[src/rtl/video_in_pkg.sv]
`default_nettype none
// ============================================================================
// Module      : video_in_pkg
// Description : Shared types and constants for the video-in DMA writer:
//               capture FSM state encoding, default frame/burst/FIFO sizes
//               and the Wishbone full-word byte-select value.
// Revision    : 1.0 - initial release
// ============================================================================
package video_in_pkg;

  // Capture FSM states, explicitly 2 bits wide
  typedef enum logic [1:0] {
    ST_IDLE     = 2'd0,
    ST_WAIT_SOF = 2'd1,
    ST_CAPTURE  = 2'd2,
    ST_DRAIN    = 2'd3
  } vin_state_t;

  // 640x480 8-bit pixels packed four per 32-bit word
  localparam int c_DEF_FRAME_WORDS = 76800;
  localparam int c_DEF_BURST_LEN   = 8;
  localparam int c_DEF_FIFO_DEPTH  = 16;

  // All four byte lanes written on every transfer
  localparam logic [3:0] c_SEL_ALL = 4'hF;

endpackage
`default_nettype wire

[src/rtl/video_in_word_fifo.sv]
`default_nettype none
// ============================================================================
// Module      : video_in_word_fifo
// Description : Synchronous single-clock FIFO with occupancy count. A push
//               and a pop in the same cycle both succeed even when full,
//               because the pop frees the slot first. Flush empties it.
// Revision    : 1.0 - initial release
// ============================================================================
module video_in_word_fifo #(
  parameter int WIDTH = 64,
  parameter int DEPTH = 16
) (
  input  logic                       p_clk,
  input  logic                       p_resetn,
  input  logic                       i_flush,
  input  logic                       i_push,
  input  logic [WIDTH-1:0]           i_push_data,
  input  logic                       i_pop,
  output logic [WIDTH-1:0]           o_head,
  output logic [$clog2(DEPTH):0]     o_count,
  output logic                       o_full,
  output logic                       o_empty
);

  localparam int AW = $clog2(DEPTH);
  localparam int CW = AW + 1;

  logic [WIDTH-1:0] r_mem [DEPTH];
  logic [AW-1:0]    r_wr_ptr;
  logic [AW-1:0]    r_rd_ptr;
  logic [CW-1:0]    r_count;

  logic w_do_pop;
  logic w_do_push;

  assign o_full    = (r_count == CW'(DEPTH));
  assign o_empty   = (r_count == '0);
  assign o_count   = r_count;
  assign o_head    = r_mem[r_rd_ptr];
  assign w_do_pop  = i_pop && !o_empty;
  assign w_do_push = i_push && (!o_full || w_do_pop);

  // Storage array; contents are don't-care until written, so no reset
  always_ff @(posedge p_clk) begin
    if (w_do_push && !i_flush) begin
      r_mem[r_wr_ptr] <= i_push_data;
    end
  end

  // Pointers and occupancy; pointers wrap naturally for power-of-2 depth
  always_ff @(posedge p_clk or negedge p_resetn) begin
    if (!p_resetn) begin
      r_wr_ptr <= '0;
      r_rd_ptr <= '0;
      r_count  <= '0;
    end else if (i_flush) begin
      r_wr_ptr <= '0;
      r_rd_ptr <= '0;
      r_count  <= '0;
    end else begin
      if (w_do_push) r_wr_ptr <= r_wr_ptr + AW'(1);
      if (w_do_pop)  r_rd_ptr <= r_rd_ptr + AW'(1);
      case ({w_do_push, w_do_pop})
        2'b10:   r_count <= r_count + CW'(1);
        2'b01:   r_count <= r_count - CW'(1);
        default: r_count <= r_count;
      endcase
    end
  end

endmodule
`default_nettype wire

[src/rtl/video_in_dma_writer.sv]
`default_nettype none
// ============================================================================
// Module      : video_in_dma_writer
// Description : Captures one 8-bit video frame, packs four pixels per 32-bit
//               word and writes the words to memory through a Wishbone
//               master using bursts of up to BURST_LEN transfers. Each FIFO
//               entry carries its own write address, so a word dropped on
//               overflow leaves its address hole untouched.
// Revision    : 1.0 - initial release
// ============================================================================
module video_in_dma_writer
  import video_in_pkg::*;
#(
  parameter int FRAME_WORDS = c_DEF_FRAME_WORDS,
  parameter int BURST_LEN   = c_DEF_BURST_LEN,
  parameter int FIFO_DEPTH  = c_DEF_FIFO_DEPTH
) (
  input  logic        p_clk,
  input  logic        p_resetn,
  input  logic [31:0] cfg_base_addr,
  input  logic        cfg_start,
  input  logic        pix_valid,
  input  logic        pix_sof,
  input  logic [7:0]  pix_data,
  output logic [31:0] p_wb_ADR_O,
  output logic [31:0] p_wb_DAT_O,
  input  logic [31:0] p_wb_DAT_I,
  output logic [3:0]  p_wb_SEL_O,
  output logic        p_wb_CYC_O,
  output logic        p_wb_STB_O,
  output logic        p_wb_WE_O,
  input  logic        p_wb_ACK_I,
  input  logic        p_wb_ERR_I,
  input  logic        p_wb_RTY_I,
  output logic        busy,
  output logic        done,
  output logic        overflow,
  output logic        bus_err
);

  localparam int IDXW  = $clog2(FRAME_WORDS + 1);
  localparam int BEATW = $clog2(BURST_LEN + 1);
  localparam int FCW   = $clog2(FIFO_DEPTH) + 1;

  localparam logic [IDXW-1:0]  c_LAST_IDX  = IDXW'(FRAME_WORDS - 1);
  localparam logic [BEATW-1:0] c_LAST_BEAT = BEATW'(BURST_LEN - 1);
  localparam logic [FCW-1:0]   c_BURST_CNT = FCW'(BURST_LEN);

  // FSM
  vin_state_t r_state;
  vin_state_t w_state_next;
  logic       w_busy;
  logic       w_finish;

  // Capture / packer
  logic [31:0]     r_base;
  logic [IDXW-1:0] r_cap_idx;
  logic [1:0]      r_byte_cnt;
  logic [23:0]     r_pack;
  logic            r_word_vld;
  logic [31:0]     r_word_dat;
  logic [31:0]     r_word_adr;
  logic [31:0]     w_idx_ext;
  logic [31:0]     w_word_adr;

  // Status
  logic r_overflow;
  logic r_bus_err;
  logic r_done;

  // Bus writer
  logic             r_cyc;
  logic             r_resume;
  logic [BEATW-1:0] r_beats;

  // FIFO
  logic [63:0]    w_head;
  logic [FCW-1:0] w_fifo_count;
  logic           w_fifo_full;
  logic           w_fifo_empty;

  // Event decode
  logic w_start_accept;
  logic w_sof_take;
  logic w_pix_take;
  logic w_word_done;
  logic w_err;
  logic w_ack;
  logic w_rty;
  logic w_drop;
  logic w_last_beat;
  logic w_start_cyc;
  logic w_drain_done;
  logic w_unused_dat_i;

  assign w_unused_dat_i = ^p_wb_DAT_I;

  assign w_start_accept = cfg_start && (r_state == ST_IDLE);
  assign w_sof_take     = pix_valid && pix_sof && (r_state == ST_WAIT_SOF);
  assign w_pix_take     = pix_valid && (r_state == ST_CAPTURE);
  assign w_word_done    = w_pix_take && (r_byte_cnt == 2'd3);

  // ERR outranks ACK, ACK outranks RTY when a slave asserts several
  assign w_err = r_cyc && p_wb_ERR_I;
  assign w_ack = r_cyc && !p_wb_ERR_I && p_wb_ACK_I;
  assign w_rty = r_cyc && !p_wb_ERR_I && !p_wb_ACK_I && p_wb_RTY_I;

  // A pending word is lost only if the FIFO is full and nothing pops now
  assign w_drop = r_word_vld && w_fifo_full && !w_ack && !w_err;

  // Burst ends on its last beat or when the popped word was the only one
  assign w_last_beat = (r_beats == c_LAST_BEAT) ||
                       ((w_fifo_count == FCW'(1)) && !r_word_vld);

  assign w_start_cyc = !r_cyc && !w_fifo_empty &&
                       (r_resume || (w_fifo_count >= c_BURST_CNT) ||
                        (r_state == ST_DRAIN));

  assign w_drain_done = w_fifo_empty && !r_cyc && !r_word_vld && !r_resume;

  assign w_idx_ext  = 32'(r_cap_idx);
  assign w_word_adr = r_base + (w_idx_ext << 2);

  // State register
  always_ff @(posedge p_clk or negedge p_resetn) begin
    if (!p_resetn) r_state <= ST_IDLE;
    else           r_state <= w_state_next;
  end

  // Next-state logic; a bus error aborts the frame from any state
  always_comb begin
    w_state_next = r_state;
    case (r_state)
      ST_IDLE:     if (cfg_start)  w_state_next = ST_WAIT_SOF;
      ST_WAIT_SOF: if (w_sof_take) w_state_next = ST_CAPTURE;
      ST_CAPTURE:  if (w_word_done && (r_cap_idx == c_LAST_IDX))
                     w_state_next = ST_DRAIN;
      ST_DRAIN:    if (w_drain_done) w_state_next = ST_IDLE;
      default:     w_state_next = ST_IDLE;
    endcase
    if (w_err) w_state_next = ST_IDLE;
  end

  // FSM outputs: busy level and the end-of-frame event that fires done
  always_comb begin
    w_busy   = (r_state != ST_IDLE);
    w_finish = w_err || ((r_state == ST_DRAIN) && w_drain_done);
  end

  // Pixel packer: lane 0 is the first pixel, completed word staged one cycle
  always_ff @(posedge p_clk or negedge p_resetn) begin
    if (!p_resetn) begin
      r_base     <= '0;
      r_cap_idx  <= '0;
      r_byte_cnt <= '0;
      r_pack     <= '0;
      r_word_vld <= 1'b0;
      r_word_dat <= '0;
      r_word_adr <= '0;
    end else if (w_start_accept) begin
      r_base     <= cfg_base_addr;
      r_cap_idx  <= '0;
      r_byte_cnt <= '0;
      r_pack     <= '0;
      r_word_vld <= 1'b0;
    end else begin
      r_word_vld <= w_word_done && !w_err;
      if (w_sof_take) begin
        r_pack     <= {16'h0000, pix_data};
        r_byte_cnt <= 2'd1;
      end else if (w_pix_take) begin
        if (r_byte_cnt == 2'd3) begin
          r_word_dat <= {pix_data, r_pack};
          r_word_adr <= w_word_adr;
          r_cap_idx  <= r_cap_idx + IDXW'(1);
          r_byte_cnt <= 2'd0;
        end else begin
          case (r_byte_cnt)
            2'd0:    r_pack[7:0]   <= pix_data;
            2'd1:    r_pack[15:8]  <= pix_data;
            default: r_pack[23:16] <= pix_data;
          endcase
          r_byte_cnt <= r_byte_cnt + 2'd1;
        end
      end
    end
  end

  // Sticky status flags (cleared by an accepted start) and the done pulse
  always_ff @(posedge p_clk or negedge p_resetn) begin
    if (!p_resetn) begin
      r_overflow <= 1'b0;
      r_bus_err  <= 1'b0;
      r_done     <= 1'b0;
    end else begin
      if (w_start_accept) begin
        r_overflow <= 1'b0;
        r_bus_err  <= 1'b0;
      end else begin
        if (w_drop) r_overflow <= 1'b1;
        if (w_err)  r_bus_err  <= 1'b1;
      end
      r_done <= w_finish;
    end
  end

  // Wishbone burst writer: CYC and STB move together; RTY re-presents the head
  always_ff @(posedge p_clk or negedge p_resetn) begin
    if (!p_resetn) begin
      r_cyc    <= 1'b0;
      r_resume <= 1'b0;
      r_beats  <= '0;
    end else if (w_err) begin
      r_cyc    <= 1'b0;
      r_resume <= 1'b0;
      r_beats  <= '0;
    end else if (r_cyc) begin
      if (w_ack) begin
        if (w_last_beat) begin
          r_cyc   <= 1'b0;
          r_beats <= '0;
        end else begin
          r_beats <= r_beats + BEATW'(1);
        end
      end else if (w_rty) begin
        r_cyc    <= 1'b0;
        r_resume <= 1'b1;
      end
    end else if (w_start_cyc) begin
      r_cyc    <= 1'b1;
      r_resume <= 1'b0;
    end
  end

  video_in_word_fifo #(
    .WIDTH (64),
    .DEPTH (FIFO_DEPTH)
  ) u_fifo (
    .p_clk       (p_clk),
    .p_resetn    (p_resetn),
    .i_flush     (w_err),
    .i_push      (r_word_vld),
    .i_push_data ({r_word_adr, r_word_dat}),
    .i_pop       (w_ack),
    .o_head      (w_head),
    .o_count     (w_fifo_count),
    .o_full      (w_fifo_full),
    .o_empty     (w_fifo_empty)
  );

  assign p_wb_CYC_O = r_cyc;
  assign p_wb_STB_O = r_cyc;
  assign p_wb_WE_O  = r_cyc;
  assign p_wb_SEL_O = r_cyc ? c_SEL_ALL : 4'h0;
  assign p_wb_ADR_O = r_cyc ? w_head[63:32] : 32'h0;
  assign p_wb_DAT_O = r_cyc ? w_head[31:0]  : 32'h0;

  assign busy     = w_busy;
  assign done     = r_done;
  assign overflow = r_overflow;
  assign bus_err  = r_bus_err;

endmodule
`default_nettype wire

[config.mk]
export PLATFORM = asap7
export DESIGN_NAME = video_in_dma_writer
export DESIGN_NICKNAME = d
export VERILOG_FILES = /design/src/rtl/video_in_pkg.sv /design/src/rtl/video_in_word_fifo.sv /design/src/rtl/video_in_dma_writer.sv
export SDC_FILE = /design/constraint.sdc
export NUM_CORES = 1
export LEC_CHECK = 0
export ABC_AREA = 1
export ABC_CLOCK_PERIOD_IN_PS = 440
export BUFFER_PORTS_ARGS = -buffer_cell BUFx2_ASAP7_75t_R
export CAP_MARGIN = 20
export CORE_MARGIN = 2.5
export CORE_UTILIZATION = 57
export CORNER = TC
export DETAILED_ROUTE_END_ITERATION = 16
export MAX_ROUTING_LAYER = M5
export PLACE_DENSITY = 0.83
export SYNTH_ARGS = -nofsm -noshare
export SYNTH_HDL_FRONTEND = slang
export SYNTH_HIERARCHICAL = 1
export SYNTH_MINIMUM_KEEP_SIZE = 0
export SYNTH_SLANG_ARGS = --single-unit
export TNS_END_PERCENT = 1
[constraint.sdc]
# times in ps, capacitances in fF
create_clock -name p_clk -period 440 [get_ports p_clk]
set_clock_uncertainty 15 [all_clocks]
set_input_delay 44 -clock p_clk [delete_from_list [all_inputs] [get_ports p_clk]]
set_output_delay 44 -clock p_clk [all_outputs]
set_load 2 [all_outputs]
[asap7_excerpts/config.mk]
# From asap7/config.mk (excerpt)
# The design's config.mk overrides what is set with ?=.
export DONT_USE_CELLS          = *x1p*_ASAP7* *xp*_ASAP7*
export DONT_USE_CELLS          += SDF* ICG*
export IO_PLACER_H             ?= M4
export IO_PLACER_V             ?= M5
export PLACE_DENSITY ?= 0.60
export MIN_ROUTING_LAYER       ?= M2
export MIN_CLK_ROUTING_LAYER   ?= M4
export MAX_ROUTING_LAYER       ?= M7
[asap7_excerpts/tech.lef]
# From asap7/lef/asap7_tech_1x_201209.lef (excerpt)
LAYER M1
  TYPE ROUTING ;
  DIRECTION VERTICAL ;
  PITCH 0.036 ;
  WIDTH 0.018 ;
END M1
LAYER M2
  TYPE ROUTING ;
  DIRECTION HORIZONTAL ;
  WIDTH 0.018 ;
  PITCH 0.045 0.036 ;
END M2
LAYER M3
  TYPE ROUTING ;
  DIRECTION VERTICAL ;
  PITCH 0.036 ;
  WIDTH 0.018 ;
END M3
LAYER M4
  TYPE ROUTING ;
  DIRECTION HORIZONTAL ;
  PITCH 0.048 ;
  WIDTH 0.024 ;
END M4
LAYER M5
  TYPE ROUTING ;
  DIRECTION VERTICAL ;
  PITCH 0.048 ;
  WIDTH 0.024 ;
END M5
LAYER M6
  TYPE ROUTING ;
  DIRECTION HORIZONTAL ;
  PITCH 0.064 ;
  WIDTH 0.032 ;
END M6
LAYER M7
  TYPE ROUTING ;
  DIRECTION VERTICAL ;
  PITCH 0.064 ;
  WIDTH 0.032 ;
  TYPE ROUTING ;
  DIRECTION VERTICAL ;
END M7
# From asap7/lef/asap7sc7p5t_28_R_1x_220121a.lef (excerpt)
SITE asap7sc7p5t
  CLASS CORE ;
  SIZE 0.054 BY 0.270 ;
END asap7sc7p5t
[asap7_excerpts/setRC.tcl]
# From asap7/setRC.tcl (excerpt)
# Resistance in kohm and capacitance in fF, per um of wire. Final timing uses extracted values instead.
set_layer_rc -layer M2 -resistance 4.62311E-02 -capacitance 1.84542E-01
set_layer_rc -layer M3 -resistance 3.63251E-02 -capacitance 1.53955E-01
set_layer_rc -layer M4 -resistance 2.03083E-02 -capacitance 1.89434E-01
set_layer_rc -layer M5 -resistance 1.93005E-02 -capacitance 1.71593E-01
set_layer_rc -layer M6 -resistance 1.18619E-02 -capacitance 1.76146E-01
set_layer_rc -layer M7 -resistance 1.25311E-02 -capacitance 1.47030E-01
set_wire_rc -signal -resistance 3.23151E-02 -capacitance 1.73323E-01
set_wire_rc -clock -resistance 5.13971E-02 -capacitance 1.44549E-01
[asap7_excerpts/cells.lib]
/* Parts of the Liberty data used for synthesis and timing (excerpt, values as in the source). It
   holds, for a selection of cell families, the type with the most instances after synthesis (run
   1). Some cells of the worst setup path after synthesis (run 1) are included. Some of that path's
   arcs have their delay table, in full. Where several tables fit an arc's edges, the slowest sets
   its delay; tables that set no delay on this path are left out. All files have the units and
   conditions of the first. Other cells, attributes and tables are omitted. */
/* asap7/lib/NLDM/asap7sc7p5t_AO_RVT_TT_nldm_211120.lib.gz */
library (asap7sc7p5t_AO_RVT_TT_nldm_211120) {
  delay_model : table_lookup;
  capacitive_load_unit (1,ff);
  leakage_power_unit : "1pW";
  time_unit : "1ps";
  voltage_unit : "1V";
  input_threshold_pct_fall : 50;
  input_threshold_pct_rise : 50;
  nom_temperature : 25;
  nom_voltage : 0.7;
  output_threshold_pct_fall : 50;
  output_threshold_pct_rise : 50;
  slew_lower_threshold_pct_fall : 10;
  slew_lower_threshold_pct_rise : 10;
  slew_upper_threshold_pct_fall : 90;
  slew_upper_threshold_pct_rise : 90;
  operating_conditions (PVT_0P7V_25C) {
    process : 1;
    temperature : 25;
    voltage : 0.7;
  }
  lu_table_template (delay_template_7x7_x1) {
    variable_1 : input_net_transition;
    variable_2 : total_output_net_capacitance;
  }
  cell (AO21x1_ASAP7_75t_R) {
    area : 0.08748;
    pin (Y) {
      direction : output;
      function : "(A1 * A2) + (B)";
      max_capacitance : 46.08;
      timing () {
        related_pin : "B";
        timing_sense : positive_unate;
        timing_type : combinational;
        when : "(!A1 * A2)";
        cell_fall (delay_template_7x7_x1) {
          index_1 ("5, 10, 20, 40, 80, 160, 320");
          index_2 ("0.72, 1.44, 2.88, 5.76, 11.52, 23.04, 46.08");
          values ( \
            "20.81, 23.8612, 29.1279, 38.7999, 57.5879, 94.9455, 169.559", \
            "22.0584, 25.1099, 30.3734, 40.0511, 58.8442, 96.2096, 170.819", \
            "24.6174, 27.6486, 32.9208, 42.6057, 61.4042, 98.7667, 173.379", \
            "28.9417, 32.0751, 37.433, 47.1668, 65.987, 103.329, 177.942", \
            "35.149, 38.4277, 43.9538, 53.8348, 72.8262, 110.203, 184.794", \
            "44.1108, 47.6239, 53.3742, 63.4855, 82.4563, 120.003, 194.66", \
            "57.3373, 61.3034, 67.5283, 77.9373, 96.9572, 134.506, 209.271" \
          );
        }
      }
    }
    pin (A1) {
      direction : input;
      capacitance : 0.556025;
    }
    pin (A2) {
      direction : input;
      capacitance : 0.57002;
    }
    pin (B) {
      direction : input;
      capacitance : 0.570737;
    }
  }
  cell (AOI21x1_ASAP7_75t_R) {
    area : 0.11664;
    leakage_power () {
      value : 126.959;
    }
    pin (Y) {
      direction : output;
      function : "(!A1 * !B) + (!A2 * !B)";
      max_capacitance : 23.04;
    }
    pin (A1) {
      direction : input;
      capacitance : 1.11252;
    }
    pin (A2) {
      direction : input;
      capacitance : 0.963289;
    }
    pin (B) {
      direction : input;
      capacitance : 1.13437;
    }
  }
}
/* asap7/lib/NLDM/asap7sc7p5t_INVBUF_RVT_TT_nldm_220122.lib.gz */
library (asap7sc7p5t_INVBUF_RVT_TT_nldm_211120) {
  cell (INVx1_ASAP7_75t_R) {
    area : 0.04374;
    leakage_power () {
      value : 51.1588;
    }
    pin (Y) {
      direction : output;
      function : "!A";
      max_capacitance : 46.08;
    }
    pin (A) {
      direction : input;
      capacitance : 0.619928;
    }
  }
}
/* asap7/lib/NLDM/asap7sc7p5t_OA_RVT_TT_nldm_211120.lib.gz */
library (asap7sc7p5t_OA_RVT_TT_nldm_211120) {
  lu_table_template (delay_template_7x7_x1) {
    variable_1 : input_net_transition;
    variable_2 : total_output_net_capacitance;
  }
  cell (OAI21x1_ASAP7_75t_R) {
    area : 0.11664;
    pin (Y) {
      direction : output;
      function : "(!A1 * !A2) + (!B)";
      max_capacitance : 46.08;
      timing () {
        related_pin : "A2";
        timing_sense : negative_unate;
        timing_type : combinational;
        cell_rise (delay_template_7x7_x1) {
          index_1 ("5, 10, 20, 40, 80, 160, 320");
          index_2 ("0.72, 1.44, 2.88, 5.76, 11.52, 23.04, 46.08");
          values ( \
            "10.3322, 13.1683, 18.7966, 29.9517, 52.2451, 96.7766, 185.788", \
            "11.6909, 14.5349, 20.1832, 31.3675, 53.6559, 98.1501, 187.188", \
            "14.1583, 17.2087, 22.8561, 34.0502, 56.3046, 100.952, 189.98", \
            "17.7709, 21.4119, 27.9083, 39.3948, 61.8334, 106.403, 195.057", \
            "22.9054, 27.3503, 35.5232, 49.1045, 72.5953, 117.166, 206.036", \
            "29.9966, 36.0839, 46.4939, 63.1631, 91.4179, 138.746, 228.205", \
            "40.5997, 48.6266, 61.9226, 83.4973, 119.041, 175.968, 270.975" \
          );
        }
      }
    }
    pin (A1) {
      direction : input;
      capacitance : 1.1124;
    }
    pin (A2) {
      direction : input;
      capacitance : 0.952497;
    }
    pin (B) {
      direction : input;
      capacitance : 1.25069;
    }
  }
}
/* asap7/lib/NLDM/asap7sc7p5t_SEQ_RVT_TT_nldm_220123.lib */
library (asap7sc7p5t_SEQ_RVT_TT_nldm_220123) {
  lu_table_template (delay_template_7x7) {
    variable_1 : input_net_transition;
    variable_2 : total_output_net_capacitance;
  }
  cell (DFFASRHQNx1_ASAP7_75t_R) {
    area : 0.37908;
    pin (QN) {
      direction : output;
      function : "IQN";
      max_capacitance : 46.08;
      timing () {
        related_pin : "CLK";
        timing_sense : non_unate;
        timing_type : rising_edge;
        cell_rise (delay_template_7x7) {
          index_1 ("5, 10, 20, 40, 80, 160, 320");
          index_2 ("0.72, 1.44, 2.88, 5.76, 11.52, 23.04, 46.08");
          values ( \
            "51.286, 56.4726, 65.0016, 79.1087, 103.387, 149.391, 240.437", \
            "53.0107, 58.1956, 66.7304, 80.8384, 105.117, 151.12, 242.151", \
            "56.3661, 61.5683, 70.0939, 84.197, 108.496, 154.343, 245.679", \
            "61.9452, 67.1315, 75.668, 89.7751, 114.05, 160.054, 251.087", \
            "69.8395, 75.034, 83.5705, 97.6775, 121.97, 167.944, 259.157", \
            "80.5917, 85.7686, 94.3048, 108.414, 132.658, 178.637, 269.669", \
            "94.6007, 99.7828, 108.309, 122.414, 146.703, 192.672, 283.54" \
          );
        }
      }
    }
    pin (CLK) {
      direction : input;
      capacitance : 0.462899;
    }
    pin (D) {
      direction : input;
      capacitance : 0.561679;
    }
    pin (RESETN) {
      direction : input;
      capacitance : 0.73979;
    }
    pin (SETN) {
      direction : input;
      capacitance : 1.07945;
    }
    ff (IQN,IQNN) {
      clear : "!SETN";
      clocked_on : "CLK";
      next_state : "!D";
      preset : "!RESETN";
    }
  }
  cell (DFFHQNx1_ASAP7_75t_R) {
    area : 0.2916;
    leakage_power () {
      value : 229.737;
    }
    pin (QN) {
      direction : output;
      function : "IQN";
      max_capacitance : 46.08;
    }
    pin (CLK) {
      direction : input;
      capacitance : 0.474736;
    }
    pin (D) {
      direction : input;
      capacitance : 0.558822;
    }
    ff (IQN,IQNN) {
      clocked_on : "CLK";
      next_state : "!D";
    }
  }
}
# Use of the excerpt's cells after synthesis (run 1)
[synth_cell_usage]
columns = ["lib_cell", "n", "total_area_um2"]
rows = [
  ["INVx1", 1279, 55.943],
  ["DFFHQNx1", 1024, 298.598],
  ["AOI21x1", 850, 99.144],
  ["AO21x1", 686, 60.011],
  ["OAI21x1", 407, 47.472],
  ["DFFASRHQNx1", 164, 62.169],
  ["types not in the excerpt (40)", 3997, 409.756],
  ["all cells", 8407, 1033.095],
]

# Slew, load and delay along the worst setup path after synthesis (run 1)
# No wires, ideal clock.
[synth_launch]
path_type = "flip-flop to flip-flop"
launch_clock_arrival_ps = 0.0
[synth_path_arcs]
columns = ["lib_cell", "pins", "edges", "input_transition_ps", "fanout", "load_fF", "cell_delay_ps", "t_out_ps"]
rows = [
  ["DFFASRHQNx1", "CLK -> QN", "rise -> rise", 0.0, 6, 4.31, 70.3, 70.3],
  ["NOR2x1", "B -> Y", "rise -> fall", 51.2, 3, 1.69, 22.6, 92.9],
  ["AND2x2", "B -> Y", "fall -> fall", 23.8, 4, 2.88, 28.7, 121.6],
  ["INVx1", "A -> Y", "fall -> rise", 14.7, 2, 2.23, 16.5, 138.1],
  ["AOI21x1", "B -> Y", "rise -> fall", 23.0, 8, 5.79, 25.7, 163.8],
  ["NAND2x1", "B -> Y", "fall -> rise", 47.1, 5, 5.16, 41.7, 205.5],
  ["FAx1", "CI -> CON", "rise -> fall", 54.6, 3, 3.62, 47.0, 252.5],
  ["FAx1", "B -> CON", "fall -> rise", 64.5, 1, 0.94, 39.4, 291.9],
  ["XNOR2x2", "B -> Y", "rise -> fall", 48.5, 2, 1.52, 43.6, 335.4],
  ["AO21x1", "B -> Y", "fall -> fall", 12.8, 1, 0.57, 22.1, 357.6],
  ["AO21x1", "A2 -> Y", "fall -> fall", 9.9, 1, 0.95, 21.3, 378.9],
  ["OAI21x1", "A2 -> Y", "fall -> rise", 11.8, 1, 0.56, 11.5, 390.4],
]
[synth_path_end]
t_arrival_ps = 390.4
required_ps = 396.9
setup_slack_ps = 6.6

==> out/metrics.yaml, run 1 <==
drive_gt1_share_pct: 23.55
final_cells: 8807
period_minus_slack_ps: 534.6
wl_um: 22720
grt_pass1_wl_um: 35080
power_density_mw_per_mm2: 8943
layout_common_cells: "INVx1, DFFHQNx1, AOI21x1"
wl_per_cell_um: 2.580
drv_slew: 167
die-area_mm2: 0.002263
rsz0062_at_grt: "true"
insertion_delay_ps: 110
clk_path_buf_depth: 3
drt_pre_antenna_iters: 4
num_vias: 72110
ys_types: 46
critical_path_class: "flop to primary output"
finalHoldViolCount: 0
synth_top_area_share_pct: 28.90
num_antenna_cells: 0
p_leak_nw: 1090
track_usage_pct: 15.22
outcome: "finished, violations left"
clk_pin_slew_ps: 20
die_y_um: 47.57
failed_checks: "max-slew violations, negative setup slack"
route.detailed.drc: 0
yosysWarnings: 33
synthCells: 8407
startpoint_type: "flop"
required_ps: 381
ir_worst_vdd_v: 0.004146
cts_sinks: 1188
overflow: 0
pre_cts_slack_ps: 19.74
end_kind: "primary output"
ys_seq_elements: 1188
synth.area.top_cells: "DFFHQNx1, AOI21x1, AND4x1"
tightest_slew_ps: 528.5
core_region_area_mm2: 0.001790
max_freq_mhz: 1870
finalWorstSetupSlack_ps: -94.64
grt_max_degree: 257
rows: 156
fin_util_pct: 59.59
cts_buffers: 66
dp_hpwl_um: 12720
fin_nets: 8448
placed_cells: 8462
worstPathArrival_ps: 476
yosysTopAreaCell: "DFFHQNx1"
fin_setup_tns_ps: -4461
viasPerCell: 8.187
grt_pass1_vias: 65540
ys_seq_area_share_pct: 34.92
design_power_total_mw: 9.539
cts_tree: "built"
finalCritPeriodShare_pct: 121.5
die_w_um: 47.57
syn_to_final_growth_pct: 3.249
io_pins: 155
synth_flop_cell: "DFFHQNx1"
setup_violations: 95
layout_commonest_cell: "INVx1"
place.gp.congestion: 0.6104
relSlewSlack_pct: -65.14
portBuffers: 122
avgSynthCellArea_um2: 0.1229
start_util_pct: 57.71
maxCapViolCount: 0
crit_path_max_fanout: 70
async_reset_ff_share_pct: 13.80
hp-class: "input pin to async pin"
root_buffer: "BUFx8"
drt_iter0_markers: 1553
synth_area_mm2: 0.001033
htreeDepth: 3
ant_nets: 0
==> metal layers <==
| layer | wire, µm | track usage, % | vias to the layer above |
|---|---|---|---|
| M3 | 11460 | 24.59 | 5097 |
| M7 | 0 | - | - |
| M6 | 0 | - | 0 |
| M2 | 7815 | 28.18 | 39490 |
| M1 | - | - | 27230 |
| M5 | 282 | 1.274 | 0 |
| M4 | 3171 | 2.482 | 297 |
==> critical path, stage by stage, from the launching register on <==
cell and delay, ps:
DFFASRHQNx1 63, BUFx3 36, BUFx12f 29, OA21x2 55, OA21x2 20, OAI21x1 17
AOI21x1 14, AO21x1 29, AND2x2 21, BUFx2 23
==> state kept, by name (all words and copies together) (netlist names), 5 cells and up <==
signal and cells:
r_word_adr 32, r_pack 24, r_base 32, r_word_dat 32, u_fifo/o_count 5, u_fifo/r_mem 1024, r_cap_idx 17
==> synthesized netlist by cell type, drive strengths merged, types with 4 or more instances <==
cell / count
AND4: 774
INV: 1290
DFFASRHQN: 164
XNOR2: 11
AND2: 108
BUF: 813
DFFHQN: 1024
NOR2: 929
NAND3: 6
AND3: 29
OA21: 632
XOR2: 37
OAI21: 407
NOR3: 7
AOI211: 4
OR3: 107
NAND2: 501
OA211: 4
AOI21: 850
AO21: 691
==> metrics by stage <==
| stage | hold WS (ps) | area, µm² |
|---|---|---|
| floorplan | 7.837 | 1040 |
| global placement | 40.07 | 1014 |
| detailed placement | 42.30 | 1014 |
| CTS | 1.477 | 1066 |
| global route | 6.897 | 1067 |
| finish | 10.93 | 1067 |
==> power breakdown <==
| group | switching (mW) | internal [mW] |
|---|---|---|
| clock network | 1.18 | 1.31 |
| registers | 0.162 | 3.38 |
| logic | 1.93 | 1.57 |
==> final timing paths <==
kind | to | slack (ps) | cells past startpoint | startpoint
min reg2reg | r_beats[3] | 43 | 1 | r_beats[3]
max reg2reg | u_fifo/r_mem[3][56] | -46 | 5 | u_fifo/r_wr_ptr[0]
max in group asynchronous | r_pack[23] | 311 | 7 | p_resetn
max | p_wb_DAT_O[16] | -95 | 9 | u_fifo/r_rd_ptr[0]
min in group p_clk | r_pack[13] | 13 | 6 | pix_data[5]
min | r_base[5] | 11 | 6 | p_resetn
==> logic make-up (layout without fill, tap and decap cells) <==
logic type	count (synthesis)	after routing	share of synthesized area [%]
fa+ha+maj	3	3	0.05927
xor+xnor	48	48	0.7522
buf+inv	2103	1950	12.76
simple gates	2467	2467	24.98
other cells	2	164	0.008468
flops	1188	1188	34.92
compound gates	2596	2596	26.52
==> cell type report <==
class	count	area, µm²
fillers	8358	723.4
multi-input cells	5114	540.5
flip-flops and latches	1188	360.8
repair buffers	541	60.39
inverters	1290	56.86
clock buffers	101	26.89
well taps	391	11.40
tie cells	164	7.173
clock inverters	18	2.712
==> repair_timing <==
item / CTS / global route
hold endpoints to repair: 249 / 0
cloned: 16 / 0
setup buffers: 12 / 0
hold buffers: 199 / 0
setup endpoints to repair: 64 / 71
pin swaps: 38 / 23
(Power assumes the default switching activity.)
==> inputs of run 2 (changes only) <==
--- a/config.mk
+++ b/config.mk
@@ -15,6 +15,7 @@
 export DETAILED_ROUTE_END_ITERATION = 16
 export MAX_ROUTING_LAYER = M5
 export PLACE_DENSITY = 0.83
+export SETUP_SLACK_MARGIN = 50.0
 export SYNTH_ARGS = -nofsm -noshare
 export SYNTH_HDL_FRONTEND = slang
 export SYNTH_HIERARCHICAL = 1
==> run 2 against run 1 <==
Compared with the run above: largest power group is now combinational logic; sequential power about the same; first-iteration DRC count down 14%; global-route usage down 0.067 points; cell count up 0.41%; utilization up 0.88 points; critical path type unchanged; flip-flop and latch count unchanged; design area up 1.5%; fmax up 6.1%; total power up 2.0%; highest routed layer unchanged; clock power up 2%; the run still ends with max-slew violations, negative setup slack unresolved; routed wire length up 0.82%.
==> out/metrics.yaml, run 2 (same netlist as run 1, synthesis figures left out) <==
outcome: "finished, violations left"
failed_checks: "max-slew violations, negative setup slack"
wl_per_cell_um: 2.591  # +0.41%
place_area_mm2: 0.001015  # +0.18%
grt_pass1_vias: 65480  # -0.092%
critical_path_class: "flop to primary output"
placed_cells: 8479  # +0.20%
required_ps: 381  # about the same
p_leak_nw: 1135  # +4.1%
root_buffer: "BUFx8"
crit_path_max_fanout: 47  # -33%
dp_hpwl_um: 12990  # +2.1%
layout_common_cells: "INVx1, DFFHQNx1, AOI21x1"
core_region_area_mm2: 0.001790  # unchanged
p_seq_share_pct: 36.4  # -0.8 points
place.gp.congestion: 0.6094  # -0.16%
rows: 156  # unchanged
start_util_pct: 57.71  # unchanged
finalHoldViolCount: 0  # unchanged
power_density_mw_per_mm2: 8988  # +0.51%
drive_gt1_share_pct: 24.36  # +0.81 points
finalWorstSetupSlack_ps: -64.03  # +30.60 ps
p_clk_share_pct: 26.1  # about the same
cts_tree: "built"
grt_max_degree: 260  # +1.2%
die_y_um: 47.57  # unchanged
setup_violations: 64  # -33%
end_kind: "primary output"
insertion_delay_ps: 107  # -3 ps
regMostFlops: "u_fifo/r_mem"
period_minus_slack_ps: 504.0  # -30.60 ps
drt_iter0_markers: 1340  # -14%
clk_path_buf_depth: 3  # unchanged
portBuffers: 122  # unchanged
cts_buffers: 67  # +1.5%
layout_commonest_cell: "INVx1"
wl_um: 22910  # +0.82%
relSlewSlack_pct: -9.704  # +55 points
cts_sinks: 1188  # unchanged
final_area_mm2: 0.001082  # +1.5%
htreeDepth: 3  # unchanged
tightest_slew_ps: 351.1  # -177.4 ps
m3_length_um: 11510  # +0.50%
track_usage_pct: 15.15  # -0.067 points
hp-class: "input pin to flop"
swShare_pct: 34.01  # -0.34 points
maxCapViolCount: 0  # unchanged
drt_pre_antenna_iters: 4  # unchanged
fin_setup_tns_ps: -3360  # +1101 ps
worstPathArrival_ps: 445  # -31 ps
num_vias: 72290  # +0.26%
max_freq_mhz: 1984  # +6.1%
viasPerCell: 8.175  # -0.15%
syn_to_final_growth_pct: 4.772
comb_power_share_pct: 37.5  # +0.8 points
dr_wl_m4_um: 3270  # +3.1%
startpoint_type: "flop"
route.detailed.drc: 0  # unchanged
wl_m2_um: 7850  # +0.45%
clk_pin_slew_ps: 17  # -3 ps
fin_util_pct: 60.47  # +0.88 points
io_pins: 155  # unchanged
final_cells: 8843  # +0.41%
num_antenna_cells: 0  # unchanged
die_w_um: 47.57  # unchanged
fin_nets: 8484  # +0.43%
drv_slew: 58  # -65%
hold_slack_ps: 13.85  # +2.915 ps
overflow: 0  # unchanged
largest_reg_flops: 1024  # unchanged
finalCritPeriodShare_pct: 114.6  # -7.0 points
p_int_mw: 6.419  # +2.5%
p_sw_mw: 3.308  # +0.98%
ir_worst_vdd_v: 0.004318  # +4.1%
rsz0062_at_grt: "true"
die-area_mm2: 0.002263  # unchanged
grt_pass1_wl_um: 34910  # -0.48%
ant_nets: 0  # unchanged
==> run 2: layer usage <==
| layer | up-vias | global-route usage, % | part of all wire [%] |
|---|---|---|---|
| M1 | 27300 | - | - |
| M2 | 39590 | 27.32 | 34 |
| M3 | 5133 | 24.63 | 50 |
| M4 | 272 | 3.084 | 14 |
| M5 | 0 | 1.238 | 1.2 |
| M6 | 0 | - | 0 |
| M7 | - | - | 0 |
==> run 2: repair_timing <==
| item | in CTS | in global routing |
|---|---|---|
| endpoints found under the setup margin | 338 | 804 |
| cloned | 22 | 10 |
| hold buffers | 198 | 0 |
| pin swaps | 39 | 162 |
| endpoints found under the hold margin | 142 | 0 |
| setup buffers | 8 | 4 |
==> run 2: through the flow <==
stage                     power (mW)  setup WS, ps
after global routing           9.941        -77.93
after detailed placement       6.832         31.80
after CTS                      9.619        -56.16
after global placement         6.806         32.18
final                          9.729        -64.03
after floorplan                6.409         25.70
==> run 2: layout make-up <==
type                            instances  area, µm²
Timing Repair Buffer                  576      73.19
Inverter                             1290      56.86
Clock buffer                          105      28.02
Tie cell                              164      7.173
Tap cell                              391      11.40
Fill cell                            8158      707.6
Clock inverter                         15      2.041
Multi-Input combinational cell       5114      542.9
Sequential cell                      1188      360.8
==> run 2: worst paths after layout <==
path / slack, ps / cells past startpoint / end / startpoint
max: -64 / 10 / p_wb_DAT_O[17] / u_fifo/r_rd_ptr[1]
min: 14 / 6 / r_base[20] / cfg_base_addr[20]
max reg2reg: 14 / 9 / u_fifo/r_mem[1][9] / u_fifo/o_count[1]
min reg2reg: 43 / 1 / r_pack[17] / r_pack[17]
max in group asynchronous: 328 / 6 / r_base[18] / p_resetn
min in group asynchronous: 19 / 6 / u_fifo/o_count[3] / p_resetn
==> run 2: power by group through the flow <==
stage / combinational (mW) / sequential, mW / clock (mW)
final: 3.65 / 3.54 / 2.54
after global routing: 3.78 / 3.55 / 2.62
after CTS: 3.54 / 3.55 / 2.53
after detailed placement: 3.18 / 3.65 / 0
after global placement: 3.16 / 3.65 / 0
after floorplan: 2.79 / 3.62 / 0
==> run 2: critical path, stage by stage, from the launching register on <==
cell         delay (ps)
DFFASRHQNx1          68
BUFx3                29
BUFx12f              23
BUFx16f              37
AO21x1               33
AO21x1               24
NAND2x1              12
OA21x2               21
AO21x1               21
AND2x2               20
BUFx2                21
==> inputs of run 3 (changes only) <==
--- a/config.mk
+++ b/config.mk
@@ -10,11 +10,11 @@
 export BUFFER_PORTS_ARGS = -buffer_cell BUFx2_ASAP7_75t_R
 export CAP_MARGIN = 20
 export CORE_MARGIN = 2.5
-export CORE_UTILIZATION = 57
+export CORE_UTILIZATION = 40
 export CORNER = TC
 export DETAILED_ROUTE_END_ITERATION = 16
 export MAX_ROUTING_LAYER = M5
-export PLACE_DENSITY = 0.83
+export PLACE_DENSITY = 0.63
 export SETUP_SLACK_MARGIN = 50.0
 export SYNTH_ARGS = -nofsm -noshare
 export SYNTH_HDL_FRONTEND = slang
==> run 3 against run 2 <==
Compared with the run above: the run still ends with max-slew violations, negative setup slack unresolved; fmax decreased by 0.47%; combinational power increased by 4%; critical path depth decreased by 1; routed wire length increased by 10%; setup slack got worse by 2.4 ps; critical endpoint is now p_wb_DAT_O[29].
==> out/metrics.yaml, run 3 (same netlist as run 1, synthesis figures left out) <==
outcome: "finished, violations left"
failed_checks: "max-slew violations, negative setup slack"
layout_commonest_cell: "INVx1"
fill_cells: 12120  # +49%
maxCapViolCount: 0  # unchanged
dp_hpwl_um: 13510  # +4.0%
largest_reg_flops: 1024  # unchanged
grt_pass1_wl_um: 37140  # +6.4%
tightest_slew_ps: 407.7  # +56.68 ps
start_util_pct: 40.31  # -17 points
startpoint_type: "flop"
drt_iter0_markers: 1301  # -2.9%
die_y_um: 55.82  # +17%
m3_length_um: 12320  # +7.0%
wl_um: 25310  # +10%
drt_pre_antenna_iters: 4  # unchanged
relSlewSlack_pct: -27.42  # -18 points
clk_path_buf_depth: 3  # unchanged
track_usage_pct: 12.11  # -3.0 points
required_ps: 381  # about the same
grt_max_degree: 257  # -1.2%
crit_path_max_fanout: 64  # +36%
io_pins: 155  # unchanged
cts_tree: "built"
syn_to_final_growth_pct: 6.580
num_antenna_cells: 0  # unchanged
cts_sinks: 1188  # unchanged
setup_violations: 78  # +22%
rsz0062_at_grt: "true"
worstPathArrival_ps: 447  # +2 ps
num_vias: 72200  # -0.13%
regMostFlops: "u_fifo/r_mem"
hp-class: "input pin to async pin"
drive_gt1_share_pct: 24.92  # +0.56 points
globalRoutem2Util_pct: 22.92  # -4.4 points
period_minus_slack_ps: 506.4  # +2.382 ps
viasPerCell: 7.994  # -2.2%
dr_wl_m4_um: 2457  # -25%
die_w_um: 55.82  # +17%
max_freq_mhz: 1975  # -0.47%
layout_common_cells: "INVx1, DFFHQNx1, AOI21x1"
ir_worst_vdd_v: 0.005508  # +28%
finalHoldViolCount: 0  # unchanged
overflow: 0  # unchanged
finalWorstSetupSlack_ps: -66.41  # -2.382 ps
critical_path_class: "flop to primary output"
place_area_mm2: 0.001021  # +0.60%
place.gp.congestion: 0.5854  # -3.9%
final_area_mm2: 0.001101  # +1.7%
die-area_mm2: 0.003116  # +38%
cts_buffers: 70  # +4.5%
fin_nets: 8497  # +0.15%
use_m3_pct: 19.09  # -5.5 points
root_buffer: "BUFx16f"
rows: 187  # +20%
grt_pass1_vias: 64400  # -1.6%
finalCritPeriodShare_pct: 115.1  # +0.54 points
insertion_delay_ps: 102  # -5 ps
gr-max-usage-layer: "M2"
fin_setup_tns_ps: -3269  # +90.66 ps
clk_pin_slew_ps: 16  # about the same
wl_m2_um: 10240  # +30%
ant_nets: 0  # unchanged
wl_per_cell_um: 2.802  # +8.2%
p_leak_nw: 1162  # +2.4%
htreeDepth: 3  # unchanged
drv_slew: 56  # -3.4%
globalRoutem4Util_pct: 2.052  # -1.0 points
core_region_area_mm2: 0.002563  # +43%
portBuffers: 122  # unchanged
hold_slack_ps: 13.99  # +0.1440 ps
end_kind: "primary output"
route.detailed.drc: 0  # unchanged
power_density_mw_per_mm2: 9481  # +5.5%
==> run 3: worst max-delay path, stage by stage (launching register included) <==
cell         delay, ps
DFFASRHQNx1         69
BUFx6f              33
BUFx12f             27
AO21x1              44
AO21x1              23
AO21x1              21
AO21x1              25
NAND2x1             15
AND2x2              20
BUFx3               18
==> run 3: per-stage QoR <==
| stage | power (mW) | setup WS [ps] | std cells | utilization [%] |
|---|---|---|---|---|
| floorplan | 6.409 | 25.70 | 8569 | - |
| global placement | 6.870 | 33.22 | 8656 | 39.86 |
| detailed placement | 6.886 | 32.71 | 8656 | 39.86 |
| CTS | 10.32 | -61.53 | 9005 | 42.43 |
| global route | 10.70 | -89.46 | 9031 | 42.96 |
| finish | 10.44 | -66.41 | 9031 | 42.96 |
==> run 3: routing by layer <==
metal  share of wire (%)  up-vias
M7                     0        -
M6                     0        0
M5                   1.2        0
M4                   9.7      222
M3                    49     3741
M2                    40    40900
M1                     -    27330
==> run 3: area by class of cell <==
cell class                      instances  area, µm²  area share [%]
Clock buffer                          107      36.45           3.310
Clock inverter                         19      2.668          0.2423
Inverter                             1290      57.21           5.196
Multi-Input combinational cell       5114      544.8           49.48
Sequential cell                      1188      360.8           32.77
Tap cell                              563      16.42           1.491
Tie cell                              164      7.173          0.6515
Timing Repair Buffer                  585      75.50           6.857
Timing Repair inverter                  1    0.08748        0.007945
==> run 3: final timing paths <==
path,start,endpoint,slack [ps],depth (start not counted)
max,u_fifo/r_rd_ptr[1],p_wb_DAT_O[29],-66,9
min,p_resetn,r_base[1],14,5
max reg2reg,u_fifo/o_count[0],u_fifo/r_mem[10][46],-19,8
min reg2reg,r_beats[3],r_beats[3],42,1
max in group asynchronous,p_resetn,r_pack[10],308,5
min in group p_clk,pix_data[3],r_pack[3],16,5
==> run 3: report_power, final <==
group          switching [mW]  internal (mW)  leakage [nW]
logic                    2.06           1.74           852
registers               0.162           3.38           249
clock network            1.23           1.86          60.6
==> run 3: what timing repair did <==
action,4_1_cts,5_1_grt
pin swaps,56,183
gates cloned,30,16
resized for setup,174,191
hold buffers,185,0
setup buffers,8,9
hold endpoints to repair,157,0
setup endpoints to repair,391,1012
